### config.mk
export PLATFORM = ihp-sg13g2
export DESIGN_NAME = fifo_wr_arb_flat
export DESIGN_NICKNAME = d
export VERILOG_FILES = /design/src/rtl/fifo_wr_arb_if.sv /design/src/rtl/fifo_wr_arb.sv /design/src/flat_wrapper.sv
export SDC_FILE = /design/constraint.sdc
export NUM_CORES = 1
export LEC_CHECK = 0
export BUFFER_PORTS_ARGS = -buffer_cell sg13g2_buf_2
export CAP_MARGIN = 20
export CORE_AREA = 22 22 85 88
export DETAILED_ROUTE_END_ITERATION = 10
export DIE_AREA = 0 0 107 110
export GPL_ROUTABILITY_DRIVEN = 0
export MAX_ROUTING_LAYER = Metal4
export PLACE_DENSITY = 0.69
export SLEW_MARGIN = 20
export SYNTH_ARGS = -nofsm -noshare
export SYNTH_HDL_FRONTEND = slang
export SYNTH_SLANG_ARGS = --single-unit
### constraint.sdc
create_clock -name wclk -period 3.5 [get_ports wclk]
set_clock_uncertainty 0.15 [all_clocks]
set_input_delay 0.525 -clock wclk [delete_from_list [all_inputs] [get_ports wclk]]
set_output_delay 0.525 -clock wclk [all_outputs]
set_load 0.01 [all_outputs]
### src/rtl/fifo_wr_arb_if.sv
// Write-side bundle of the two-requester async FIFO write arbiter.
// The wafull signal exists only when FIFO_WR_ARB_AFULL_EN is defined.
interface fifo_wr_arb_if #(
  parameter int unsigned ADDRSIZE = 4,
  parameter int unsigned DATASIZE = 8
);
  logic                req0_valid;
  logic                req1_valid;
  logic [DATASIZE-1:0] req0_data;
  logic [DATASIZE-1:0] req1_data;
  logic                req0_last;
  logic                req1_last;
  logic                req0_ready;
  logic                req1_ready;
  logic [ADDRSIZE:0]   wq2_rptr;
  logic [ADDRSIZE:0]   wptr;
  logic [ADDRSIZE-1:0] waddr;
  logic [DATASIZE-1:0] wdata;
  logic                wclken;
  logic                wfull;
  logic [1:0]          grant;
`ifdef FIFO_WR_ARB_AFULL_EN
  logic                wafull;
`endif

  // Requesters plus the read-pointer synchronizer side
  modport master (
    output req0_valid, req1_valid, req0_data, req1_data, req0_last, req1_last, wq2_rptr,
`ifdef FIFO_WR_ARB_AFULL_EN
    input  wafull,
`endif
    input  req0_ready, req1_ready, wptr, waddr, wdata, wclken, wfull, grant
  );

  // Arbiter side
  modport slave (
    input  req0_valid, req1_valid, req0_data, req1_data, req0_last, req1_last, wq2_rptr,
`ifdef FIFO_WR_ARB_AFULL_EN
    output wafull,
`endif
    output req0_ready, req1_ready, wptr, waddr, wdata, wclken, wfull, grant
  );
endinterface

### src/rtl/fifo_wr_arb.sv
// Async FIFO write-domain pointer logic shared by two packet requesters.
// Round-robin arbitration between packets; a granted packet holds the write port
// until its last word. Optional almost-full flag: define FIFO_WR_ARB_AFULL_EN.
// The bus interface instance must use the same ADDRSIZE/DATASIZE as this module.
module fifo_wr_arb #(
  parameter int unsigned ADDRSIZE     = 4,
  parameter int unsigned DATASIZE     = 8,
  parameter int unsigned AFULL_MARGIN = 2
) (
  input logic          wclk,
  input logic          wrst_n,
  fifo_wr_arb_if.slave bus
);
  typedef enum logic [1:0] {StArb, StLock0, StLock1} state_e;

  state_e            state;
  logic              rr;          // requester that last finished a packet; the other goes first
  logic [ADDRSIZE:0] wbin;
  logic [ADDRSIZE:0] wbin_next;
  logic [ADDRSIZE:0] wgray_next;
  logic [ADDRSIZE:0] wptr;
  logic              wfull;
  logic              wfull_next;
  logic [1:0]        grant;
  logic              xfer0;
  logic              xfer1;
  logic              wclken;

  // Grant owner: locked requester, else round-robin among valid requesters
  always_comb begin
    grant = 2'b00;
    case (state)
      StLock0: grant = 2'b01;
      StLock1: grant = 2'b10;
      default: begin
        if (bus.req0_valid && (!bus.req1_valid || rr)) grant = 2'b01;
        else if (bus.req1_valid)                       grant = 2'b10;
      end
    endcase
    // Outputs go quiet as soon as reset asserts, not at the next edge
    if (!wrst_n) grant = 2'b00;
  end

  // Handshake, write strobe and next-pointer computation
  always_comb begin
    xfer0      = bus.req0_valid & grant[0] & ~wfull;
    xfer1      = bus.req1_valid & grant[1] & ~wfull;
    wclken     = xfer0 | xfer1;
    wbin_next  = wbin + {{ADDRSIZE{1'b0}}, wclken};
    wgray_next = (wbin_next >> 1) ^ wbin_next;
    // Full when the write pointer is one lap ahead of the read pointer
    wfull_next = (wgray_next == {~bus.wq2_rptr[ADDRSIZE:ADDRSIZE-1],
                                 bus.wq2_rptr[ADDRSIZE-2:0]});
  end

  assign bus.grant      = grant;
  assign bus.req0_ready = grant[0] & ~wfull;
  assign bus.req1_ready = grant[1] & ~wfull;
  assign bus.wclken     = wclken;
  assign bus.wdata      = grant[1] ? bus.req1_data : bus.req0_data;
  assign bus.waddr      = wbin[ADDRSIZE-1:0];
  assign bus.wptr       = wptr;
  assign bus.wfull      = wfull;

  // Binary/Gray write pointers and registered full flag
  always_ff @(posedge wclk or negedge wrst_n) begin
    if (!wrst_n) begin
      wbin  <= '0;
      wptr  <= '0;
      wfull <= 1'b0;
    end else begin
      wbin  <= wbin_next;
      wptr  <= wgray_next;
      wfull <= wfull_next;
    end
  end

  // Packet lock FSM and round-robin pointer
  always_ff @(posedge wclk or negedge wrst_n) begin
    if (!wrst_n) begin
      state <= StArb;
      rr    <= 1'b1;
    end else begin
      case (state)
        StArb: begin
          if (xfer0) begin
            if (bus.req0_last) rr    <= 1'b0;
            else               state <= StLock0;
          end else if (xfer1) begin
            if (bus.req1_last) rr    <= 1'b1;
            else               state <= StLock1;
          end
        end
        StLock0: begin
          if (xfer0 && bus.req0_last) begin
            state <= StArb;
            rr    <= 1'b0;
          end
        end
        StLock1: begin
          if (xfer1 && bus.req1_last) begin
            state <= StArb;
            rr    <= 1'b1;
          end
        end
        default: state <= StArb;
      endcase
    end
  end

`ifdef FIFO_WR_ARB_AFULL_EN
  localparam int unsigned AfullLevel = (2 ** ADDRSIZE) - AFULL_MARGIN;

  logic [ADDRSIZE:0] rbin;
  logic [ADDRSIZE:0] used_next;
  logic              wafull;

  // Gray-to-binary of the synchronized read pointer and occupancy after this cycle
  always_comb begin
    rbin = '0;
    for (int i = 0; i <= int'(ADDRSIZE); i++) begin
      rbin[i] = ^(bus.wq2_rptr >> i);
    end
    used_next = wbin_next - rbin;
  end

  // Registered almost-full flag
  always_ff @(posedge wclk or negedge wrst_n) begin
    if (!wrst_n) wafull <= 1'b0;
    else         wafull <= (32'(used_next) >= AfullLevel);
  end

  assign bus.wafull = wafull;
`endif
endmodule

### src/flat_wrapper.sv
// flat-port wrapper written by rule: the top's interface ports become plain ports
module fifo_wr_arb_flat 
#(
  parameter int unsigned ADDRSIZE     = 4,
  parameter int unsigned DATASIZE     = 8,
  parameter int unsigned AFULL_MARGIN = 2
)
  (wclk, wrst_n, bus_req0_valid, bus_req1_valid, bus_req0_data, bus_req1_data, bus_req0_last, bus_req1_last, bus_wq2_rptr, bus_req0_ready, bus_req1_ready, bus_wptr, bus_waddr, bus_wdata, bus_wclken, bus_wfull, bus_grant);
  fifo_wr_arb_if #(.ADDRSIZE(ADDRSIZE), .DATASIZE(DATASIZE)) bus_i ();
  input logic wclk;
  input logic wrst_n;
  input wire logic [$bits(bus_i.req0_valid)-1:0] bus_req0_valid;
  input wire logic [$bits(bus_i.req1_valid)-1:0] bus_req1_valid;
  input wire logic [$bits(bus_i.req0_data)-1:0] bus_req0_data;
  input wire logic [$bits(bus_i.req1_data)-1:0] bus_req1_data;
  input wire logic [$bits(bus_i.req0_last)-1:0] bus_req0_last;
  input wire logic [$bits(bus_i.req1_last)-1:0] bus_req1_last;
  input wire logic [$bits(bus_i.wq2_rptr)-1:0] bus_wq2_rptr;
  output wire logic [$bits(bus_i.req0_ready)-1:0] bus_req0_ready;
  output wire logic [$bits(bus_i.req1_ready)-1:0] bus_req1_ready;
  output wire logic [$bits(bus_i.wptr)-1:0] bus_wptr;
  output wire logic [$bits(bus_i.waddr)-1:0] bus_waddr;
  output wire logic [$bits(bus_i.wdata)-1:0] bus_wdata;
  output wire logic [$bits(bus_i.wclken)-1:0] bus_wclken;
  output wire logic [$bits(bus_i.wfull)-1:0] bus_wfull;
  output wire logic [$bits(bus_i.grant)-1:0] bus_grant;
  assign bus_i.req0_valid = bus_req0_valid;
  assign bus_i.req1_valid = bus_req1_valid;
  assign bus_i.req0_data = bus_req0_data;
  assign bus_i.req1_data = bus_req1_data;
  assign bus_i.req0_last = bus_req0_last;
  assign bus_i.req1_last = bus_req1_last;
  assign bus_i.wq2_rptr = bus_wq2_rptr;
  assign bus_req0_ready = bus_i.req0_ready;
  assign bus_req1_ready = bus_i.req1_ready;
  assign bus_wptr = bus_i.wptr;
  assign bus_waddr = bus_i.waddr;
  assign bus_wdata = bus_i.wdata;
  assign bus_wclken = bus_i.wclken;
  assign bus_wfull = bus_i.wfull;
  assign bus_grant = bus_i.grant;
  fifo_wr_arb #(.ADDRSIZE(ADDRSIZE), .DATASIZE(DATASIZE), .AFULL_MARGIN(AFULL_MARGIN)) u_core (.wclk(wclk), .wrst_n(wrst_n), .bus(bus_i));
endmodule
# --- Yosys cells after proc, flatten, opt, wreduce, memory -nomap -nowiden ---
# Index checks and enable logic that the tools add are counted.
totals:
  elab_cells: 54
  in_bits: 27
  regBits: 14
  out_inout_bits: 23
classes:
  n_mux: 19
  eq_ne: 10
  n_reduce_logical: 9
  bitwise: 10
  add_sub_neg: 1
op_table:
  columns: ["operator", "n"]
  rows:
  - ["$mux 2", 9]
  - ["$mux 8", 1]
  - ["$and 1x1->1", 6]
  - ["$mux 1", 6]
  - ["$ne 3x2->1 const B", 2]
  - ["$ne 3x3->1 const B", 2]
  - ["$pmux 2 s3", 1]
  - ["$reduce_and 6->1", 1]
  - ["$add 5x1->5", 1]
  - ["$eq 5x5->1", 1]
  - ["$reduce_and 5->1", 1]
  - ["$xor 4x5->5", 1]
  - ["$ne 2x1->1 const B", 2]
  - ["$pmux 2 s2", 1]
  - ["$logic_and 1x1->1", 3]
  - ["$ne 3x1->1 const B", 1]
  - ["$pmux 1 s3", 1]
  - ["$reduce_bool 3->1", 1]
  - ["$eq 2x1->1 const B", 1]
  - ["$eq 2x2->1 const B", 1]
  - ["$logic_not 2->1", 1]
  - ["$not 2->2", 1]
  - ["$logic_not 1->1", 1]
  - ["$logic_or 1x1->1", 1]
  - ["other kinds (2)", 2]

# --- Logic depth before layout (Yosys ltp) ---
# Gate-level depths: netlist (run 1).
logic_depth:
  depth_word: 12
  ltp_mapped: 7

# --- Least setup slack after synthesis (run 1) ---
# Ideal clock, no wire load.
synth_path:
  kind: "input to output"
  from: "in bus_req0_valid"
  to: "out bus_wdata[0]"
  slack_ps: 1657
  n_path_buf: 1
  required_time_ps: 2825
  path_stages: 5
  arrival_ps: 1168
  cell_sequence: "nand2b_1 nand3_1 a21oi_1 buf_1 mux2_1"
synth_between:
  elab_chain_len: 5
synth_rtl:
  columns: ["element", "line", "rtl"]
  rows:
  - ["from (decl)", "flat_wrapper.sv:12", "input wire logic [$bits(bus_i.req0_valid)-1:0] bus_req0_valid;"]
  - ["$logic_and 1x1->1", "fifo_wr_arb.sv:36", "if (bus.req0_valid && (!bus.req1_valid || rr)) grant = 2'b01;"]
  - ["$mux 2", "fifo_wr_arb.sv:36", null]
  - ["$pmux 2 s2", "fifo_wr_arb.sv:32", "case (state)"]
  - ["$mux 2", "fifo_wr_arb.sv:41", "if (!wrst_n) grant = 2'b00;"]
  - ["net bus_grant[1]", "flat_wrapper.sv:26", "output wire logic [$bits(bus_i.grant)-1:0] bus_grant;"]
  - ["$mux 8", "fifo_wr_arb.sv:60", "assign bus.wdata = grant[1] ? bus.req1_data : bus.req0_data;"]
  - ["to (decl)", "flat_wrapper.sv:23", "output wire logic [$bits(bus_i.wdata)-1:0] bus_wdata;"]
# The timed path passes the listed nets, and every way through them passes these cells.

# --- Worst setup path in the final report (run 1) ---
layout_path:
  from: "in bus_req0_valid"
  to: "out bus_wdata[4]"
layout_between:
  elab_chain_len: 5
layout_rtl:
  columns: ["element", "line"]
  rows:
  - ["$logic_and 1x1->1", "fifo_wr_arb.sv:36"]
  - ["$mux 2", "fifo_wr_arb.sv:36"]
  - ["$pmux 2 s2", "fifo_wr_arb.sv:32"]
  - ["$mux 2", "fifo_wr_arb.sv:41"]
  - ["$mux 8", "fifo_wr_arb.sv:60"]
# Every way passes these cells.

==> metrics.cfg, run 1 <==
[outcome]
status = finished clean

[finish]
final_cells = 151
nNetsFinal = 179
antenna_cells = 0
fin_area_mm2 = 0.00208
utilization = 0.514
drive_gt1_frac = 0.377
area_growth_pct = 30.3
mostFrequentLayoutCell = buf_2
final_cell_mix = buf_2 (52), dfrbpq_1 (13), xnor2_1 (11)

[synthesis]
synth_area_per_cell_um2 = 16.4
syn_area_mm2 = 0.00159
synth_top_cell_by_area = dfrbpq_1
syn_inst = 97
synth_cell_types = 26
ys_warn_count = 1
yosysSeqAreaShare = 0.399
syn-num-nets = 124
ys_ff_latch = 13
netlist.area_leader.share = 0.399
synthTopCellsByArea = dfrbpq_1 (40%), mux2_1 (11%), xnor2_1 (10%), a21oi_1 (4.6%), xor2_1 (4.6%)

[timing]
rsz0062_at_grt = false
setup_viol = 0
tightest_slew_ns = 0.224
period_share = 0.614
finalCriticalPeriod_ns = 2.15
slew_viol_final = 0
tns_ns = 0
drv_fanout = 0
hold_viol_final = 0
slew-limit-headroom = 0.911
fmax_ghz = 0.465

[pwr]
switching_power_mw = 0.218
p_clk_frac = 0.066
power.density_mw_per_mm2 = 335
power_frac_seq = 0.498
p_int_mw = 0.478
power_mw = 0.696
vdd_drop_max_v = 0.00264
swShare = 0.313
combPwrFrac = 0.435
p_leak_nw = 132

[detailed_routing]
postRouteAntennaNets = 0
vias = 853
dr.first_iter.drc_count = 69
wl_per_cell_um = 26.7
avgViaCountPerCell = 5.65
postRouteWirelength_um = 4040
remaining_drc_errors = 0
detail_route.first_pass.iterations = 4

[placement]
place_area_mm2 = 0.00204
hpwl_um = 3500
io_buffer_count = 49
post-place-cells = 147

[floorplanning]
die_h_um = 110
die_w_um = 107
rows = 17
taps = 0
io_pins = 50
floorplan.die_area_mm2 = 0.0118
start_util = 0.395
core-area_mm2 = 0.00404

[clock_tree]
htreeDepth = 1
cts_tree = done
cts_hold_buf = 0
clock_sink_count = 13
cts_setup_buffers = 0
clk_pin_slew_ns = 0.07
ctsResizeCount = 0
cts_max_path_buffers = 2
clock_latency_ns = 0.17
cts_made_buffers = 3
clockRootBuffer = buf_2

[grt]
antenna_found_initial = 0
grt_pass1_vias = 888
grt_pass1_wl_um = 6170
grt-ovfl-total = 0
grtUsageTotal = 0.0688
grt_max_degree = 9

[worst_setup_path]
worstPathArrival_ns = 1.47
cp-start-kind = primary input
path_class = primary input to primary output
cp.required_ns = 2.82
worst-path-max-fanout = 7
end_kind = primary output

[min_path]
hold_path_class = flip-flop to flip-flop

[flow_run]
maxCapViolations = 0

==> cell usage after synthesis <==
library cell / count
a21o_2: 1
a21oi_1: 8
a21oi_2: 2
a22oi_1: 1
and2_1: 1
and4_1: 1
and4_2: 1
buf_1: 2
buf_2: 1
dfrbpq_1: 13
inv_1: 4
mux2_1: 10
nand2_1: 4
nand2b_1: 5
nand2b_2: 1
nand3_1: 3
nand3b_1: 3
nand4_1: 1
nor2_1: 6
nor2b_1: 3
nor3_1: 5
o21ai_1: 3
or2_1: 1
or4_1: 1
xnor2_1: 11
xor2_1: 5
==> worst max-delay path, stage by stage <==
cell      delay, ns
buf_2          0.08
nand2b_1       0.04
nand3_1        0.08
a21oi_1        0.21
buf_1          0.23
mux2_1         0.21
buf_2          0.09
==> kinds of logic (layout without fill, tap and decap cells) <==
logic type      count (synthesis)  count (layout)  synth area share
simple gates                   36              36             0.216
flops                          13              13             0.399
mux                            10              10             0.114
xor+xnor                       16              16             0.146
compound gates                 15              15            0.0967
buf+inv                         7              61            0.0284
==> per-stage QoR <==
step	worst slack [ns]	hold WS, ns
2_1_floorplan	1.66	0.113
3_3_place_gp	1.41	0.129
3_5_place_dp	1.37	0.131
4_1_cts	1.36	0.152
5_1_grt	1.29	0.171
6_report	1.35	0.150
==> metal layers <==
metal / track usage / part of all wire / up-vias / wire [µm]
Metal3: 0.0653 / 0.36 / 11 / 1440
Metal1: - / - / 452 / -
Metal5: - / 0 / - / 0
Metal2: 0.142 / 0.62 / 390 / 2510
Metal4: 0 / 0.021 / 0 / 86
==> area by class of cell <==
type / instances / area, µm²
Fill cell: 249 / 1960
Sequential cell: 13 / 637
Timing Repair Buffer: 53 / 474
Clock inverter: 1 / 5.44
Multi-Input combinational cell: 77 / 913
Inverter: 4 / 21.8
Clock buffer: 3 / 27.2
==> path summary, 6_finish.rpt <==
path,from,endpoint,slack (ns),cells after the start
max,bus_req0_valid,bus_wdata[4],1.35,7
min,u_core.wbin[1],u_core.bus.wptr[0],0.15,1
max reg2reg,u_core.state[1],u_core.bus.wfull,2.09,6
min reg2reg,u_core.wbin[1],u_core.bus.wptr[0],0.15,1
max in group asynchronous,wrst_n,u_core.bus.wptr[2],2.32,3
min in group asynchronous,wrst_n,u_core.wbin[3],0.63,2
==> power by group through the flow <==
stage | Sequential [mW] | Combinational, mW | Clock (mW)
2_1_floorplan | 0.346 | 0.196 | 0
3_3_place_gp | 0.349 | 0.301 | 0
3_5_place_dp | 0.351 | 0.306 | 0
4_1_cts | 0.348 | 0.307 | 0.0482
5_1_grt | 0.354 | 0.333 | 0.0539
6_report | 0.347 | 0.303 | 0.0462
==> registers in the layout, indices dropped and copies added (netlist names) <==
| name | cells |
|---|---|
| u_core.wbin | 5 |
| u_core.bus.wfull | 1 |
| u_core.bus.wptr | 4 |
| u_core.rr | 1 |
| u_core.state | 2 |
No activity file was read; power rests on OpenSTA's default activity.
==> run 2, diff against run 1 <==
Clock period 3.5 ns to 2.2 ns, I/O delays scaled along.
==> run 2 against run 1 <==
Against the previous run:
- sequential share of layout area unchanged
- flip-flop and latch count unchanged
- sequential power up 59%
- routed wire length down 2.7%
- largest power group unchanged
- largest cell class unchanged
- via count down 2.3%
- clock-buffer cell count unchanged
- die area unchanged
- design area unchanged
- register-to-register slack worse by 1.3 ns
- clock power up 58%
==> metrics.cfg, run 2 (same netlist as run 1, synthesis figures left out) <==
[floorplanning]
taps = 0  ; unchanged
start_util = 0.395  ; unchanged
core-area_mm2 = 0.00404  ; unchanged
floorplan.die_area_mm2 = 0.0118  ; unchanged
rows = 17  ; unchanged
io_pins = 50  ; unchanged
die_w_um = 107  ; unchanged
die_h_um = 110  ; unchanged

[clock_tree]
cts_tree = done
cts_made_buffers = 3  ; unchanged
ctsResizeCount = 0  ; unchanged
clock_latency_ns = 0.17  ; about the same
clk_pin_slew_ns = 0.07  ; about the same
cts_max_path_buffers = 2  ; unchanged
clock_sink_count = 13  ; unchanged
htreeDepth = 1  ; unchanged
cts_setup_buffers = 0  ; unchanged
clockRootBuffer = buf_2
cts_hold_buf = 0  ; unchanged

[grt]
grtUsageTotal = 0.0669  ; -0.00187
grt_pass1_vias = 846  ; -4.7%
grt_pass1_wl_um = 6010  ; -2.6%
grt-ovfl-total = 0  ; unchanged
antenna_found_initial = 0  ; unchanged
grt_max_degree = 9  ; unchanged

[finish]
drive_gt1_frac = 0.377  ; unchanged
top_register = u_core.wbin
antenna_cells = 0  ; unchanged
area_growth_pct = 30.3  ; unchanged
final_cell_mix = buf_2 (52), dfrbpq_1 (13), xnor2_1 (11)
largest_reg_flops = 5  ; unchanged
nNetsFinal = 179  ; unchanged
largestRegisters = u_core.wbin x5, u_core.bus.wptr x4, u_core.state x2
mostFrequentLayoutCell = buf_2

[worst_setup_path]
worstPathArrival_ns = 1.33  ; -0.14 ns
path_class = flip-flop to primary output
critPathLaunch = u_core.state[1]
end_kind = primary output
cp-start-kind = flip-flop
r2r_setup_slack_ns = 0.79  ; -1.30 ns
cp.required_ns = 1.72  ; -1.10 ns
worst-path-max-fanout = 7  ; unchanged
rr_startpoint = u_core.state[1]
r2r_cells = 6  ; unchanged
worst_r2r_endpoint = u_core.bus.wfull
endpoint = bus_wdata[6]

[timing]
drv_fanout = 0  ; unchanged
slew_viol_final = 0  ; unchanged
finalCriticalPeriod_ns = 1.81
setup_viol = 0  ; unchanged
rsz0062_at_grt = false
period_share = 0.821
tns_ns = 0  ; unchanged
fmax_ghz = 0.554
tightest_slew_ns = 0.211  ; -0.0130 ns
hold_viol_final = 0  ; unchanged
slew-limit-headroom = 0.916  ; +0.00517

[pwr]
power.density_mw_per_mm2 = 533  ; +59%
power_frac_seq = 0.499  ; about the same
p_clk_frac = 0.066  ; about the same
p_int_mw = 0.761  ; +59%
swShare = 0.313  ; about the same
power_mw = 1.11  ; +59%
vdd_drop_max_v = 0.00340  ; +29%
switching_power_mw = 0.347  ; +59%
p_leak_nw = 135  ; +1.8%
combPwrFrac = 0.435  ; about the same

[flow_run]
maxCapViolations = 0  ; unchanged

[detailed_routing]
metal3_length_um = 1420  ; -1.0%
avgViaCountPerCell = 5.52  ; -2.3%
remaining_drc_errors = 0  ; unchanged
wl_metal4_um = 34  ; -60%
postRouteAntennaNets = 0  ; unchanged
vias = 833  ; -2.3%
drt-metal2-wl_um = 2470  ; -1.6%
detail_route.first_pass.iterations = 4  ; unchanged
wl_per_cell_um = 26.0  ; -2.7%
postRouteWirelength_um = 3930  ; -2.7%
dr.first_iter.drc_count = 24  ; -65%

[placement]
io_buffer_count = 49  ; unchanged
hpwl_um = 3450  ; -1.3%

[min_path]
hold_path_class = flip-flop to flip-flop

[outcome]
status = finished clean

==> run 2: final cells by class <==
cell class,count,area (µm²)
clock buffer,3,27.2
clock inverter,1,5.44
fill,234,1960
inverter,4,21.8
multi-input combinational,77,913
sequential,13,637
timing repair buffer,53,474
==> run 2: how the worst min path moves through the flow <==
stage               startpoint  cells past startpoint            endpoint
6_report       u_core.state[1]                      1     u_core.state[0]
3_5_place_dp   u_core.state[1]                      1     u_core.state[0]
4_1_cts        u_core.state[1]                      1     u_core.state[0]
5_1_grt        u_core.state[1]                      1     u_core.state[0]
3_3_place_gp    u_core.wbin[1]                      1  u_core.bus.wptr[0]
2_1_floorplan  u_core.state[1]                      1     u_core.state[0]
==> run 2: power groups by stage <==
stage / clock, mW / combinational, mW / sequential (mW)
final: 0.0730 / 0.482 / 0.553
after global routing: 0.0847 / 0.534 / 0.564
after CTS: 0.0771 / 0.488 / 0.554
after detailed placement: 0 / 0.485 / 0.561
after global placement: 0 / 0.476 / 0.557
after floorplan: 0 / 0.312 / 0.551
==> run 2: routing by layer <==
metal,track usage,share of wire
Metal3,0.0659,0.36
Metal5,-,0
Metal4,0,0.0087
Metal2,0.135,0.63
==> run 2: critical path, cell delays in order, from the launching register on <==
cell	delay (ns)
dfrbpq_1	0.23
nand2b_2	0.12
nand3_1	0.08
a21oi_1	0.20
buf_1	0.23
mux2_1	0.21
buf_2	0.09
==> run 2: metrics by stage <==
step                std cells  area [µm²]  worst slack, ns  hold WS (ns)   util
floorplan                  97        1590            0.747         0.113      -
global placement          147        2040            0.494         0.136  0.506
detailed placement        147        2040            0.474         0.137  0.506
CTS                       151        2080            0.395         0.158  0.514
global route              151        2080            0.304         0.177  0.514
finish                    151        2080            0.394         0.158  0.514
==> run 3, diff against run 2 <==
Clock period 2.2 ns to 1.9 ns, I/O delays scaled along.
==> run 3 against run 2 <==
Against the previous run:
- design area increased by 0.79%
- largest power group unchanged
- flip-flop and latch count unchanged
- via count increased by 1.8%
- sequential power increased by 16%
- setup slack got worse by 0.22 ns
==> metrics.cfg, run 3 (same netlist as run 1, synthesis figures left out) <==
[outcome]
status = finished clean

[placement]
io_buffer_count = 49  ; unchanged
hpwl_um = 3550  ; +2.7%
preCtsSetupSlack_ns = 0.311  ; -0.163 ns
place_area_mm2 = 0.00206  ; +0.80%

[timing]
slew-limit-headroom = 0.890  ; -0.0257
setup_viol = 0  ; unchanged
drv_fanout = 0  ; unchanged
slew_viol_final = 0  ; unchanged
hold_viol_final = 0  ; unchanged
fmax_ghz = 0.578
tns_ns = 0  ; unchanged
finalCriticalPeriod_ns = 1.73
fin_hold_ws_ns = 0.155  ; -0.00285 ns
rsz0062_at_grt = false
setup_ws_ns = 0.170  ; -0.224 ns
tightest_slew_ns = 0.276  ; +0.0645 ns
period_share = 0.911

[detailed_routing]
remaining_drc_errors = 0  ; unchanged
postRouteWirelength_um = 4070  ; +3.6%
detail_route.first_pass.iterations = 4  ; unchanged
vias = 848  ; +1.8%
avgViaCountPerCell = 5.62  ; +1.8%
dr.first_iter.drc_count = 70  ; +190%
postRouteAntennaNets = 0  ; unchanged
wl_per_cell_um = 27.0  ; +3.6%

[finish]
top_register = u_core.wbin
fin_area_mm2 = 0.00209  ; +0.79%
mostFrequentLayoutCell = buf_2
drive_gt1_frac = 0.384  ; +0.00662
final_cell_mix = buf_2 (52), dfrbpq_1 (13), xnor2_1 (11)
multi_input_area_um2 = 913  ; unchanged
largestRegisters = u_core.wbin x5, u_core.bus.wptr x4, u_core.state x2
nNetsFinal = 179  ; unchanged
area_growth_pct = 31.3
largest_reg_flops = 5  ; unchanged
antenna_cells = 0  ; unchanged
utilization = 0.518  ; +0.00404
num-fill-cells = 240  ; +2.6%
seq_area_um2 = 637  ; unchanged

[pwr]
power_frac_seq = 0.494  ; -0.005
p_clk_frac = 0.066  ; about the same
vdd_drop_max_v = 0.00320  ; -6.0%
swShare = 0.316  ; +0.00326
p_int_mw = 0.891  ; +17%
combPwrFrac = 0.440  ; +0.005
p_leak_nw = 133  ; -1.3%
switching_power_mw = 0.412  ; +19%
power.density_mw_per_mm2 = 622  ; +17%

[clock_tree]
clk_pin_slew_ns = 0.07  ; about the same
cts_tree = done
clock_latency_ns = 0.17  ; about the same
clock_sink_count = 13  ; unchanged
ctsResizeCount = 0  ; unchanged
cts_made_buffers = 3  ; unchanged
cts_max_path_buffers = 2  ; unchanged
htreeDepth = 1  ; unchanged
cts_setup_buffers = 0  ; unchanged
cts_hold_buf = 0  ; unchanged
clockRootBuffer = buf_2

[grt]
grt_max_degree = 9  ; unchanged
grt_pass1_vias = 869  ; +2.7%
antenna_found_initial = 0  ; unchanged
grtUsageTotal = 0.0672  ; +0.000249
grt_pass1_wl_um = 6020  ; +0.12%
grt-ovfl-total = 0  ; unchanged

[flow_run]
maxCapViolations = 0  ; unchanged

[worst_setup_path]
slowest_delay_ns = 0.26  ; +0.03 ns
path_class = flip-flop to primary output
end_kind = primary output
worstPathArrival_ns = 1.30  ; -0.03 ns
worstPathCellList = nand2b_2 -> nand3_1 -> a21oi_1 -> buf_8 -> mux2_1 -> buf_2
r2r_cells = 6  ; unchanged
worst-path-max-fanout = 7  ; unchanged
cp.required_ns = 1.46  ; -0.26 ns
cp-start-kind = flip-flop
cp_slowest_cell = a21oi_1

[floorplanning]
io_pins = 50  ; unchanged
die_h_um = 110  ; unchanged
rows = 17  ; unchanged
floorplan.die_area_mm2 = 0.0118  ; unchanged
start_util = 0.395  ; unchanged
taps = 0  ; unchanged
core-area_mm2 = 0.00404  ; unchanged
die_w_um = 107  ; unchanged

[min_path]
hold_path_class = flip-flop to flip-flop
hold_depth = 1  ; unchanged

[run 3: path summary, 6_finish.rpt]
kind	start	slack, ns	endpoint
hold / removal	u_core.wbin[1]	0.16	u_core.bus.wptr[0]
setup reg to reg	u_core.state[1]	0.48	u_core.bus.wfull
hold reg to reg	u_core.wbin[1]	0.16	u_core.bus.wptr[0]
max in group asynchronous	wrst_n	0.98	u_core.bus.wptr[3]
setup / recovery	u_core.state[1]	0.17	bus_wdata[7]
min in group asynchronous	wrst_n	0.34	u_core.bus.wptr[1]
[run 3: metrics by stage]
step                power, mW  instances
CTS                      1.31        151
global route             1.38        151
detailed placement       1.23        147
finish                   1.30        151
floorplan               0.999         97
global placement         1.21        147
[run 3: layout make-up]
type | instances | share of cell area
sequential | 13 | 0.304
clock buffer | 3 | 0.0130
clock inverter | 1 | 0.00260
inverter | 4 | 0.0104
timing repair buffer | 53 | 0.234
multi-input combinational | 77 | 0.436
[run 3: worst max-delay path: cells and delay by family, from the launching register on]
family                 cells  cell delay [ns]
DFF                        1             0.23
and+or+nand+nor            2             0.22
AOI/OAI and AO/OA          1             0.26
muxes                      1             0.16
buffers and inverters      2             0.25
[run 3: power groups by stage]
stage / logic, mW / registers, mW / clock network [mW]
global route: 0.628 / 0.658 / 0.0985
CTS: 0.579 / 0.645 / 0.0892
floorplan: 0.361 / 0.638 / 0
global placement: 0.562 / 0.644 / 0
finish: 0.573 / 0.644 / 0.0863
detailed placement: 0.578 / 0.653 / 0
[run 3: per-layer routing]
metal   vias up  GRT usage  wire [µm]
Metal5        -          -          0
Metal4        0          0         26
Metal3        8     0.0646       1510
Metal2      389      0.138       2540
Metal1      451          -          -
